### src/rtl/mc_control_unit.sv
// Multicycle MIPS-subset control FSM. Memory accesses in FETCH, MEM_RD and MEM_WR
// are stretched by a wait counter to MEM_WAIT+1 cycles. Outputs are decoded from
// the current state, wait count, instruction fields and the ALU zero flag.
// Optional build macro: MC_CU_ILLEGAL_TRAP_EN routes undefined instructions
// through a one-cycle TRAP state into HALT instead of skipping them.
module mc_control_unit #(
    parameter int unsigned MEM_WAIT = 2,
    parameter int unsigned CNT_W    = (MEM_WAIT > 0) ? $clog2(MEM_WAIT + 1) : 1
) (
    input  logic       clock,
    input  logic       reset,
    input  logic [5:0] opcode,
    input  logic [5:0] funct,
    input  logic       zero,
    output logic       pc_write,
    output logic       iord,
    output logic       mem_write,
    output logic       ir_write,
    output logic       mdr_write,
    output logic       a_write,
    output logic       b_write,
    output logic       alu_out_write,
    output logic       reg_write,
    output logic [1:0] reg_dst,
    output logic [1:0] mem_to_reg,
    output logic       alu_src_a,
    output logic [1:0] alu_src_b,
    output logic [1:0] pc_source,
    output logic [2:0] alu_op,
    output logic [3:0] state_out,
    output logic       halted,
    output logic       illegal
);

    typedef enum logic [3:0] {
        StFetch   = 4'd0,
        StDecode  = 4'd1,
        StRExec   = 4'd2,
        StRWb     = 4'd3,
        StMemAddr = 4'd4,
        StMemRd   = 4'd5,
        StLwWb    = 4'd6,
        StMemWr   = 4'd7,
        StBranch  = 4'd8,
        StLui     = 4'd9,
        StJump    = 4'd10,
        StJal     = 4'd11,
        StJr      = 4'd12,
        StHalt    = 4'd13,
        StTrap    = 4'd14
    } state_e;

    localparam logic [2:0] AluLoad = 3'd0;
    localparam logic [2:0] AluAdd  = 3'd1;
    localparam logic [2:0] AluSub  = 3'd2;
    localparam logic [2:0] AluAnd  = 3'd3;
    localparam logic [2:0] AluXor  = 3'd6;

    localparam logic [CNT_W-1:0] CntMax = CNT_W'(MEM_WAIT);

`ifdef MC_CU_ILLEGAL_TRAP_EN
    localparam state_e StUndef = StTrap;
`else
    localparam state_e StUndef = StFetch;
`endif

    state_e           state_q, state_d;
    logic [CNT_W-1:0] cnt_q, cnt_d;
    logic             wait_done;

    assign wait_done = (cnt_q == CntMax);

    // State and wait-counter registers; reset abandons any access in flight.
    always_ff @(posedge clock or posedge reset) begin
        if (reset) begin
            state_q <= StFetch;
            cnt_q   <= '0;
        end else begin
            state_q <= state_d;
            cnt_q   <= cnt_d;
        end
    end

    // Next state: memory states hold until the counter reaches MEM_WAIT.
    always_comb begin
        state_d = state_q;
        cnt_d   = '0;
        unique case (state_q)
            StFetch, StMemRd, StMemWr: begin
                if (!wait_done) begin
                    cnt_d = cnt_q + 1'b1;
                end else begin
                    unique case (state_q)
                        StFetch: state_d = StDecode;
                        StMemRd: state_d = StLwWb;
                        default: state_d = StFetch;
                    endcase
                end
            end
            StDecode: begin
                case (opcode)
                    6'h00: begin
                        case (funct)
                            6'h20, 6'h22, 6'h24, 6'h26: state_d = StRExec;
                            6'h08:                      state_d = StJr;
                            6'h0D:                      state_d = StHalt;
                            6'h00:                      state_d = StFetch;
                            default:                    state_d = StUndef;
                        endcase
                    end
                    6'h23, 6'h2B: state_d = StMemAddr;
                    6'h04, 6'h05: state_d = StBranch;
                    6'h0F:        state_d = StLui;
                    6'h02:        state_d = StJump;
                    6'h03:        state_d = StJal;
                    default:      state_d = StUndef;
                endcase
            end
            StRExec:   state_d = StRWb;
            StMemAddr: state_d = (opcode == 6'h23) ? StMemRd : StMemWr;
            StHalt:    state_d = StHalt;
            StTrap:    state_d = StHalt;
            default:   state_d = StFetch;
        endcase
    end

    // Datapath controls decoded from the current state (Moore-style).
    always_comb begin
        pc_write      = 1'b0;
        iord          = 1'b0;
        mem_write     = 1'b0;
        ir_write      = 1'b0;
        mdr_write     = 1'b0;
        a_write       = 1'b0;
        b_write       = 1'b0;
        alu_out_write = 1'b0;
        reg_write     = 1'b0;
        reg_dst       = 2'd0;
        mem_to_reg    = 2'd0;
        alu_src_a     = 1'b0;
        alu_src_b     = 2'd0;
        pc_source     = 2'd0;
        alu_op        = AluLoad;
        halted        = 1'b0;
        illegal       = 1'b0;
        unique case (state_q)
            StFetch: begin
                alu_src_b = 2'd1;
                alu_op    = AluAdd;
                // Commit PC+4 and the fetched word only once the read completes.
                ir_write  = wait_done;
                pc_write  = wait_done;
            end
            StDecode: begin
                a_write       = 1'b1;
                b_write       = 1'b1;
                alu_out_write = 1'b1;
                alu_src_b     = 2'd3;
                alu_op        = AluAdd;
            end
            StRExec: begin
                alu_src_a     = 1'b1;
                alu_out_write = 1'b1;
                case (funct)
                    6'h22:   alu_op = AluSub;
                    6'h24:   alu_op = AluAnd;
                    6'h26:   alu_op = AluXor;
                    default: alu_op = AluAdd;
                endcase
            end
            StRWb: begin
                reg_write = 1'b1;
                reg_dst   = 2'd1;
            end
            StMemAddr: begin
                alu_src_a     = 1'b1;
                alu_src_b     = 2'd2;
                alu_op        = AluAdd;
                alu_out_write = 1'b1;
            end
            StMemRd: begin
                iord      = 1'b1;
                mdr_write = 1'b1;
            end
            StLwWb: begin
                reg_write  = 1'b1;
                mem_to_reg = 2'd1;
            end
            StMemWr: begin
                iord      = 1'b1;
                mem_write = 1'b1;
            end
            StBranch: begin
                alu_src_a = 1'b1;
                alu_op    = AluSub;
                pc_source = 2'd1;
                pc_write  = (opcode == 6'h05) ? ~zero : zero;
            end
            StLui: begin
                reg_write  = 1'b1;
                mem_to_reg = 2'd2;
            end
            StJump: begin
                pc_write  = 1'b1;
                pc_source = 2'd2;
            end
            StJal: begin
                pc_write   = 1'b1;
                pc_source  = 2'd2;
                reg_write  = 1'b1;
                reg_dst    = 2'd2;
                mem_to_reg = 2'd3;
            end
            StJr: begin
                pc_write  = 1'b1;
                pc_source = 2'd3;
            end
            StHalt: halted = 1'b1;
            StTrap: begin
`ifdef MC_CU_ILLEGAL_TRAP_EN
                illegal = 1'b1;
`endif
            end
            default: ;
        endcase
    end

    assign state_out = state_q;

endmodule

### config.mk
export PLATFORM = asap7
export DESIGN_NAME = mc_control_unit
export DESIGN_NICKNAME = d
export VERILOG_FILES = /design/src/rtl/mc_control_unit.sv
export SDC_FILE = /design/constraint.sdc
export NUM_CORES = 1
export LEC_CHECK = 0
export ABC_AREA = 1
export BUFFER_PORTS_ARGS = -buffer_cell BUFx4_ASAP7_75t_R
export CAP_MARGIN = 20
export CORE_ASPECT_RATIO = 1.2
export CORE_UTILIZATION = 30
export CORNER = TC
export DETAILED_ROUTE_END_ITERATION = 12
export PLACE_DENSITY_LB_ADDON = 0.1
export SLEW_MARGIN = 20
export SYNTH_ARGS = -nofsm -noshare
export SYNTH_HDL_FRONTEND = slang
export SYNTH_SLANG_ARGS = --single-unit
### constraint.sdc
# times in ps, capacitances in fF
create_clock -name clock -period 270 [get_ports clock]
set_input_delay 54 -clock clock [delete_from_list [all_inputs] [get_ports clock]]
set_output_delay 54 -clock clock [all_outputs]
set_load 2 [all_outputs]
### asap7_excerpts/config.mk
# Excerpt of asap7/config.mk
# The design's config.mk overrides what is set with ?=.
export DONT_USE_CELLS          = *x1p*_ASAP7* *xp*_ASAP7*
export DONT_USE_CELLS          += SDF* ICG*
export IO_PLACER_H             ?= M4
export IO_PLACER_V             ?= M5
export MIN_ROUTING_LAYER       ?= M2
export MIN_CLK_ROUTING_LAYER   ?= M4
export MAX_ROUTING_LAYER       ?= M7
### asap7_excerpts/tech.lef
# Excerpt of asap7/lef/asap7_tech_1x_201209.lef
LAYER M2
  TYPE ROUTING ;
  DIRECTION HORIZONTAL ;
  WIDTH 0.018 ;
  PITCH 0.045 0.036 ;
END M2
LAYER M3
  TYPE ROUTING ;
  DIRECTION VERTICAL ;
  PITCH 0.036 ;
  WIDTH 0.018 ;
END M3
LAYER M4
  TYPE ROUTING ;
  DIRECTION HORIZONTAL ;
  PITCH 0.048 ;
  WIDTH 0.024 ;
END M4
LAYER M5
  TYPE ROUTING ;
  DIRECTION VERTICAL ;
  PITCH 0.048 ;
  WIDTH 0.024 ;
END M5
LAYER M6
  TYPE ROUTING ;
  DIRECTION HORIZONTAL ;
  PITCH 0.064 ;
  WIDTH 0.032 ;
END M6
LAYER M7
  TYPE ROUTING ;
  DIRECTION VERTICAL ;
  PITCH 0.064 ;
  WIDTH 0.032 ;
  TYPE ROUTING ;
  DIRECTION VERTICAL ;
END M7
# Excerpt of asap7/lef/asap7sc7p5t_28_R_1x_220121a.lef
SITE asap7sc7p5t
  CLASS CORE ;
  SIZE 0.054 BY 0.270 ;
END asap7sc7p5t
### asap7_excerpts/setRC.tcl
# Excerpt of asap7/setRC.tcl
# kohm/um and fF/um, for estimates until the routed wires are extracted.
set_layer_rc -layer M2 -resistance 4.62311E-02 -capacitance 1.84542E-01
set_layer_rc -layer M3 -resistance 3.63251E-02 -capacitance 1.53955E-01
set_layer_rc -layer M4 -resistance 2.03083E-02 -capacitance 1.89434E-01
set_layer_rc -layer M5 -resistance 1.93005E-02 -capacitance 1.71593E-01
set_layer_rc -layer M6 -resistance 1.18619E-02 -capacitance 1.76146E-01
set_layer_rc -layer M7 -resistance 1.25311E-02 -capacitance 1.47030E-01
set_wire_rc -signal -resistance 3.23151E-02 -capacitance 1.73323E-01
set_wire_rc -clock -resistance 5.13971E-02 -capacitance 1.44549E-01
### asap7_excerpts/cells.lib
/* An excerpt, not the whole library; the values are those that the flow read. It holds, for a
   selection of cell families, the type with the most instances after synthesis. It also covers part
   of the worst setup path after synthesis. Some of that path's arcs have their delay table, with
   only the index points near the path's slews and loads. Further tables are examples, with their
   first few index points only. Units and nominal conditions, the same in each file, are given once.
   Everything else is left out. */
/* asap7/lib/NLDM/asap7sc7p5t_INVBUF_RVT_TT_nldm_220122.lib.gz */
library (asap7sc7p5t_INVBUF_RVT_TT_nldm_211120) {
  delay_model : table_lookup;
  capacitive_load_unit (1,ff);
  leakage_power_unit : "1pW";
  time_unit : "1ps";
  voltage_unit : "1V";
  nom_temperature : 25;
  nom_voltage : 0.7;
  operating_conditions (PVT_0P7V_25C) {
    process : 1;
    temperature : 25;
    voltage : 0.7;
  }
  lu_table_template (delay_template_7x7_x1) {
    variable_1 : input_net_transition;
    variable_2 : total_output_net_capacitance;
  }
  cell (INVx1_ASAP7_75t_R) {
    area : 0.04374;
    leakage_power () {
      value : 51.1588;
    }
    pin (Y) {
      direction : output;
      function : "!A";
    }
    pin (A) {
      direction : input;
      capacitance : 0.619928;
    }
  }
  cell (INVx2_ASAP7_75t_R) {
    area : 0.05832;
    pin (Y) {
      direction : output;
      function : "!A";
      timing () {
        related_pin : "A";
        timing_sense : negative_unate;
        timing_type : combinational;
        cell_fall (delay_template_7x7_x1) {
          index_1 ("20, 40, 80");
          index_2 ("1.44, 2.88, 5.76");
          values ( \
            "9.59509, 12.9774, 18.1067", \
            "12.5998, 17.2747, 24.2315", \
            "16.4394, 22.9061, 32.6405" \
          );
        }
      }
    }
    pin (A) {
      direction : input;
      capacitance : 1.19281;
    }
  }
}
/* asap7/lib/NLDM/asap7sc7p5t_SEQ_RVT_TT_nldm_220123.lib */
library (asap7sc7p5t_SEQ_RVT_TT_nldm_220123) {
  lu_table_template (delay_template_7x7) {
    variable_1 : input_net_transition;
    variable_2 : total_output_net_capacitance;
  }
  cell (DFFASRHQNx1_ASAP7_75t_R) {
    area : 0.37908;
    pin (QN) {
      direction : output;
      function : "IQN";
      timing () {
        related_pin : "CLK";
        timing_sense : non_unate;
        timing_type : rising_edge;
        cell_fall (delay_template_7x7) {
          index_1 ("5, 10");
          index_2 ("1.44, 2.88, 5.76");
          values ( \
            "58.133, 67.2161, 80.6453", \
            "59.8579, 68.9454, 82.3745" \
          );
        }
      }
    }
    pin (CLK) {
      direction : input;
      capacitance : 0.462899;
    }
    pin (D) {
      direction : input;
      capacitance : 0.561679;
    }
    pin (RESETN) {
      direction : input;
      capacitance : 0.73979;
    }
    pin (SETN) {
      direction : input;
      capacitance : 1.07945;
    }
    ff (IQN,IQNN) {
      clear : "!SETN";
      clocked_on : "CLK";
      next_state : "!D";
      preset : "!RESETN";
    }
  }
}
/* asap7/lib/NLDM/asap7sc7p5t_SIMPLE_RVT_TT_nldm_211120.lib.gz */
library (asap7sc7p5t_SIMPLE_RVT_TT_nldm_211120) {
  lu_table_template (delay_template_7x7_x1) {
    variable_1 : input_net_transition;
    variable_2 : total_output_net_capacitance;
  }
  power_lut_template (power_template_7x7_x1) {
    variable_1 : input_transition_time;
    variable_2 : total_output_net_capacitance;
  }
  cell (AND2x2_ASAP7_75t_R) {
    area : 0.08748;
    leakage_power () {
      value : 149.786;
    }
    pin (Y) {
      direction : output;
      function : "(A * B)";
      internal_power () {
        related_pin : "B";
        rise_power (power_template_7x7_x1) {
          index_1 ("5, 10, 20");
          index_2 ("1.44, 2.88, 5.76");
          values ( \
            "0.175097, 0.183024, 0.191141", \
            "0.171715, 0.179555, 0.187858", \
            "0.165623, 0.170173, 0.177414" \
          );
        }
      }
    }
    pin (A) {
      direction : input;
      capacitance : 0.483326;
    }
    pin (B) {
      direction : input;
      capacitance : 0.526322;
    }
  }
  cell (NAND2x1_ASAP7_75t_R) {
    area : 0.08748;
    leakage_power () {
      value : 91.2355;
    }
    pin (Y) {
      direction : output;
      function : "(!A) + (!B)";
      timing () {
        related_pin : "B";
        timing_sense : negative_unate;
        timing_type : combinational;
        cell_rise (delay_template_7x7_x1) {
          index_1 ("20, 40");
          index_2 ("1.44, 2.88, 5.76");
          values ( \
            "16.7799, 22.6515, 34.1504", \
            "22.5123, 29.8862, 41.8162" \
          );
        }
      }
    }
    pin (A) {
      direction : input;
      capacitance : 0.990183;
    }
    pin (B) {
      direction : input;
      capacitance : 0.990331;
    }
  }
  cell (NOR2x1_ASAP7_75t_R) {
    area : 0.08748;
    leakage_power () {
      value : 82.0628;
    }
    pin (Y) {
      direction : output;
      function : "(!A * !B)";
    }
    pin (A) {
      direction : input;
      capacitance : 1.00136;
    }
    pin (B) {
      direction : input;
      capacitance : 1.01718;
    }
  }
  cell (OR3x1_ASAP7_75t_R) {
    area : 0.08748;
    pin (Y) {
      direction : output;
      function : "(A) + (B) + (C)";
      timing () {
        related_pin : "C";
        timing_sense : positive_unate;
        timing_type : combinational;
        cell_fall (delay_template_7x7_x1) {
          index_1 ("10, 20");
          index_2 ("1.44, 2.88");
          values ( \
            "32.6708, 38.621", \
            "34.7543, 40.6799" \
          );
        }
      }
    }
    pin (A) {
      direction : input;
      capacitance : 0.591509;
    }
    pin (B) {
      direction : input;
      capacitance : 0.553062;
    }
    pin (C) {
      direction : input;
      capacitance : 0.553348;
    }
  }
}
# After elaboration in Yosys (flattened, before gate mapping)
# Index checks and enable logic that the tools add are counted.
# classes
n_reduce_logical	14
n_mux	25
n_bitwise	1
addsub	1
eq_ne	29
# ops
op	count
6-bit == test (second input constant)	6
4-bit == test (second input constant)	7
4-bit one-hot mux with 6 select lines	1
4-bit one-hot mux with 5 select lines	1
6-bit by 4-bit == test with 1-bit output (second input constant)	3
2-bit one-hot mux with 3 select lines	3
3-bit one-hot mux with 3 select lines	2
4-bit by 3-bit == test with 1-bit output (second input constant)	4
3-bit OR reduction	5
6-bit by 2-bit == test with 1-bit output (second input constant)	2
6-bit by 3-bit == test with 1-bit output (second input constant)	2
4-bit one-hot mux with 3 select lines	1
1-bit 2-to-1 mux	10
2-bit OR reduction	5
4-bit by 2-bit == test with 1-bit output (second input constant)	2
4-bit OR reduction	2
6-bit logical NOT	1
2-bit 2-to-1 mux	3
3-bit one-hot mux with 2 select lines	1
4-bit by 1-bit == test with 1-bit output (second input constant)	1
4-bit logical NOT	1
4-bit 2-to-1 mux	1
2-bit one-hot mux with 2 select lines	1
1-bit one-hot mux with 3 select lines	1
4 further kinds	4
# totals
register_bits	6
input_bits	15

# Longest topological paths before layout
# depth
ltp_word	5
ltp_mapped	7
depth_no_buf	7

# Least setup slack after synthesis
# OpenSTA, ideal clock, no wires.
# synth_path
kind	reg-to-output
startpoint	reg state_q[0] (netlist: state_out[0])
endpoint	out alu_op[0]
arrival_time_ps	196.0
slack_ps	20.0
stages_incl_launch_ff	6
t_required_ps	216.0
path_buffers	0
cell_sequence	DFFASRHQNx1 > NAND2x2 > INVx2 > NAND2x1 > INVx1 > OR3x1
# synth_between
elab_chain_len	3
elab_cells_between_ends	7
cone_classes	eq/ne: 4; mux: 1; reduce/logical: 2
# synth_lines
item	line_no	source
start, declared	67	state_e state_q, state_d;
start signal, assigned	76	state_q <= StFetch;
start signal, assigned	79	state_q <= state_d;
4-bit by 1-bit == test with 1-bit output (tied with other cells)	146	unique case (state_q)
3-bit OR reduction (no line)	--	
3-bit one-hot mux with 3 select lines (*)	146	
end, declared	29	output logic [2:0] alu_op,
# Every way passes the cells marked *; elsewhere a longest branch is shown, timed or not.

# Worst setup path after layout
# layout_path
startpoint	reg state_q[0] (netlist: state_out[0])
endpoint	out pc_write
# layout_between
elab_chain_len	3
elab_cells_between_ends	7
cone_classes	eq/ne: 4; mux: 1; reduce/logical: 2
# layout_lines
item	line_no	source
4-bit == test	146	
3-bit OR reduction (no line)	--	
1-bit one-hot mux with 3 select lines (*)	146	
end, declared	15	output logic pc_write,
# Marks and branches as above.

# The excerpt's cells in the synthesized netlist
# synth_cells_by_type
lib_cell	count	total_area_um2
AND2x2	18	1.575
NOR2x1	17	1.487
INVx1	17	0.744
NAND2x1	10	0.875
DFFASRHQNx1	6	2.274
OR3x1	4	0.350
INVx2	2	0.117
types not in the excerpt (23)	51	5.890
total	125	13.312

# Slew, load and delay along the worst setup path after synthesis
# OpenSTA, ideal clock, no wires.
# synth_launch
kind	reg-to-output
launch_clk_at_ps	0.0
# synth_path_arcs
lib_cell	pins	edges	input_transition_ps	output_load_fF	arc_delay_ps
DFFASRHQNx1	CLK -> QN	rise -> fall	0.0	5.57	78.0
NAND2x2	A -> Y	fall -> rise	55.3	2.76	28.5
INVx2	A -> Y	rise -> fall	29.7	4.60	18.6
NAND2x1	B -> Y	fall -> rise	21.5	1.75	18.5
INVx1	A -> Y	rise -> fall	25.8	1.73	15.8
OR3x1	C -> Y	fall -> fall	17.6	2.00	36.6
# synth_path_end
arrival_time_ps	196.0
t_required_ps	216.0
slack_ps	20.0

==> results.ini <==
[outcome]
status=finished with violations
violations=setup timing

[detailed_routing]
drt_iter0_markers=4
wire_per_inst_um=1.32
postRouteWirelength_um=329
drc=0
vias_per_cell=4.94
first_pass_iters=2
via_count=1229
drtAntennaViolNets=0

[die]
die_w_um=8.08
core.rowCount=26
core_um2=42.5
ios=42
dieHeight_um=9.30
start_util_pct=31.4
dieArea_um2=75.1

[critical_path]
worstPathRequired_ps=216
critPathCaptureType=output port
r2r_cells=9
arrival_ps=243
worstSetupStartpointType=flop
crit_type=flop to output port
crit_fanout=6

[synthesis]
ys_seq_area_share_pct=17.1
yosysUniqueCellTypes=30
synthCells=125
yosys_warnings=1
avgSynthCellArea_um2=0.106
synth_comb_area_leader=simple AND/OR/NAND/NOR gates
ys_seq_elements=6
synthXorXnorAreaFrac_pct=0
synthSimpleGateAreaFrac_pct=44.0
synth_fa_ha_area_share_pct=0
synth_compound_area_share_pct=23.1
netlist_area_um2=13.3

[place]
post-place-cells=234
port_buffers=40
detailed_place_hpwl_um=295
finalWeightedCongestion=0.489

[global_route]
grt_usage_pct=5.61
grt_pass1_wl_um=547
grt_pass1_vias=1251
grt_max_degree=7
overflow=0

[clock_tree]
cts_sinks=6
cts_hold_buffers=0
cts_tree=done
clk_pin_slew_worst_paths_ps=12
cts_max_level=1
numCtsBuffers=3
cts-root-buf=BUFx2
cts_max_path_buffers=2
clk-insertion-delay-late_ps=36

[timing]
clock.fmax_mhz=3360
rsz0062_at_grt=yes
hold_viol=0
slew_headroom_pct=81.2
holdWs_ps=35.3
fin_crit_ps=297
setup_tns_ps=-183
worst_pin_slew_ps=60.3
finClkSkew_ps=1.84
slew_viol_final=0
setup_viol=13
fin_ws_ps=-27.3
fin_crit_sh_pct=110

[pwr]
totalPowerFinal_uw=466
power-per-cell-area_nw_per_um2=20600
p_seq_share_pct=10.5
peakVddDrop_mv=3.28
clkPwrFrac_pct=4.3
combPwrFrac_pct=85.2
p_leak_nw=24.2
power_switching_uw=204
intPower_uw=262
switching_share_pct=43.8

[final_layout]
drive_gt1_share_pct=56.3
final_util_pct=53.4
final_nets=214
diodes=0
fillers=271
regArea_um2=2.27
layout.cells.non_filler=249
area_growth_pct=70.4
multiInputGateArea_um2=9.64

[run]
drv_cap=0

[worst_hold_path]
hold_class=input port to async pin

## through the flow
stage / setup WS [ps] / area [µm²]
detailed placement: 1.55 / 19.9
global route: -32.8 / 22.7
CTS: -28.0 / 21.9
floorplan: 20.0 / 13.5
finish: -27.3 / 22.7
global placement: 2.38 / 19.9
## metal layers
layer / wire, µm / global-route usage (%)
M2: 123 / 11.6
M3: 161 / 11.4
M4: 29 / 1.79
M5: 14 / 2.52
M6: 0 / 0
M7: 0 / 0
## cell usage in the layout (no fill, tap or decap), types with 7 or more instances in the layout
cell type / instances
NOR2x1: 14
NAND2x1: 9
AND2x2: 12
AOI21x1: 7
BUFx4f: 11
INVx1: 14
OAI21x1: 8
BUFx4: 24
BUFx6f: 12
BUFx3: 23
## synthesized netlist by cell type
cell type    number  area [µm²]
OAI21x1           8       0.933
INVx4             1      0.0875
TIEHIx1           1      0.0437
NAND2x1          10       0.875
INVx2             2       0.117
BUFx2             2       0.146
BUFx12f           1       0.262
AO21x1            4       0.350
NOR2x2            1       0.146
AND2x2           18        1.57
DFFASRHQNx1       6        2.27
AOI211x1          2       0.350
BUFx6f            3       0.437
OA21x2            1       0.102
TIELOx1           1      0.0437
AO32x1            1       0.117
OA211x2           1       0.117
INVx1            17       0.744
INVx8             1       0.146
OR3x1             4       0.350
AOI22x1           1       0.146
NOR2x1           17        1.49
AO22x2            1       0.146
NAND2x2           2       0.292
OR2x2             1      0.0875
AND3x1            6       0.525
INVx3             1      0.0729
AND4x1            2       0.204
AOI21x1           7       0.816
NAND3x1           2       0.321
## path summary, 6_finish.rpt
path / slack, ps / end / from
max: -27 / pc_write / state_out[0]
min: 35 / cnt_q[0] / reset
max reg2reg: 10 / state_out[1] / state_out[3]
min reg2reg: 66 / cnt_q[1] / cnt_q[1]
max in group asynchronous: 221 / state_out[3] / reset
min in group clock: 66 / cnt_q[1] / cnt_q[1]
## area by class of cell
| cell class | count | area share [%] |
|---|---|---|
| clock buffers | 3 | 0.964 |
| flip-flops and latches | 6 | 10.0 |
| inverters | 22 | 5.46 |
| repair buffers | 70 | 33.0 |
| well taps | 52 | 6.68 |
| multi-input cells | 89 | 42.5 |
| tie cells | 7 | 1.35 |
## repair_timing
| item | 4_1_cts | 5_1_grt |
|---|---|---|
| setup endpoints to repair | 19 | 23 |
| setup buffers | 10 | 6 |
| endpoints found under the hold margin | 0 | 0 |
| resized for setup | 29 | 17 |
| pin swaps | 8 | 10 |
## cells by family (layout without fill, tap and decap cells)
| kind of cell | Yosys count | after routing |
|---|---|---|
| AO/OA/AOI/OAI | 26 | 26 |
| other | 2 | 7 |
| AND/OR/NAND/NOR | 63 | 63 |
| buffers and inverters | 28 | 95 |
| flip-flops | 6 | 6 |
## flip-flops by register name, summed over array words and instances (netlist names)
signal     flops
state_out      4
cnt_q          2
## power by group through the flow
stage               Sequential, mW  Clock (mW)  Combinational (mW)
floorplan                   0.0488           0               0.212
global placement            0.0533           0               0.325
detailed placement          0.0538           0               0.326
CTS                         0.0490      0.0208               0.384
global route                0.0494      0.0216               0.414
finish                      0.0489      0.0202               0.397
## worst max-delay path, cell delays in order (launching register included)
cell	delay, ps
DFFASRHQNx1	80
NAND2x2	29
INVx4	16
AO22x2	31
NOR2x1	15
OAI21x1	14
BUFx4f	20
No activity file was read; power rests on OpenSTA's default activity.
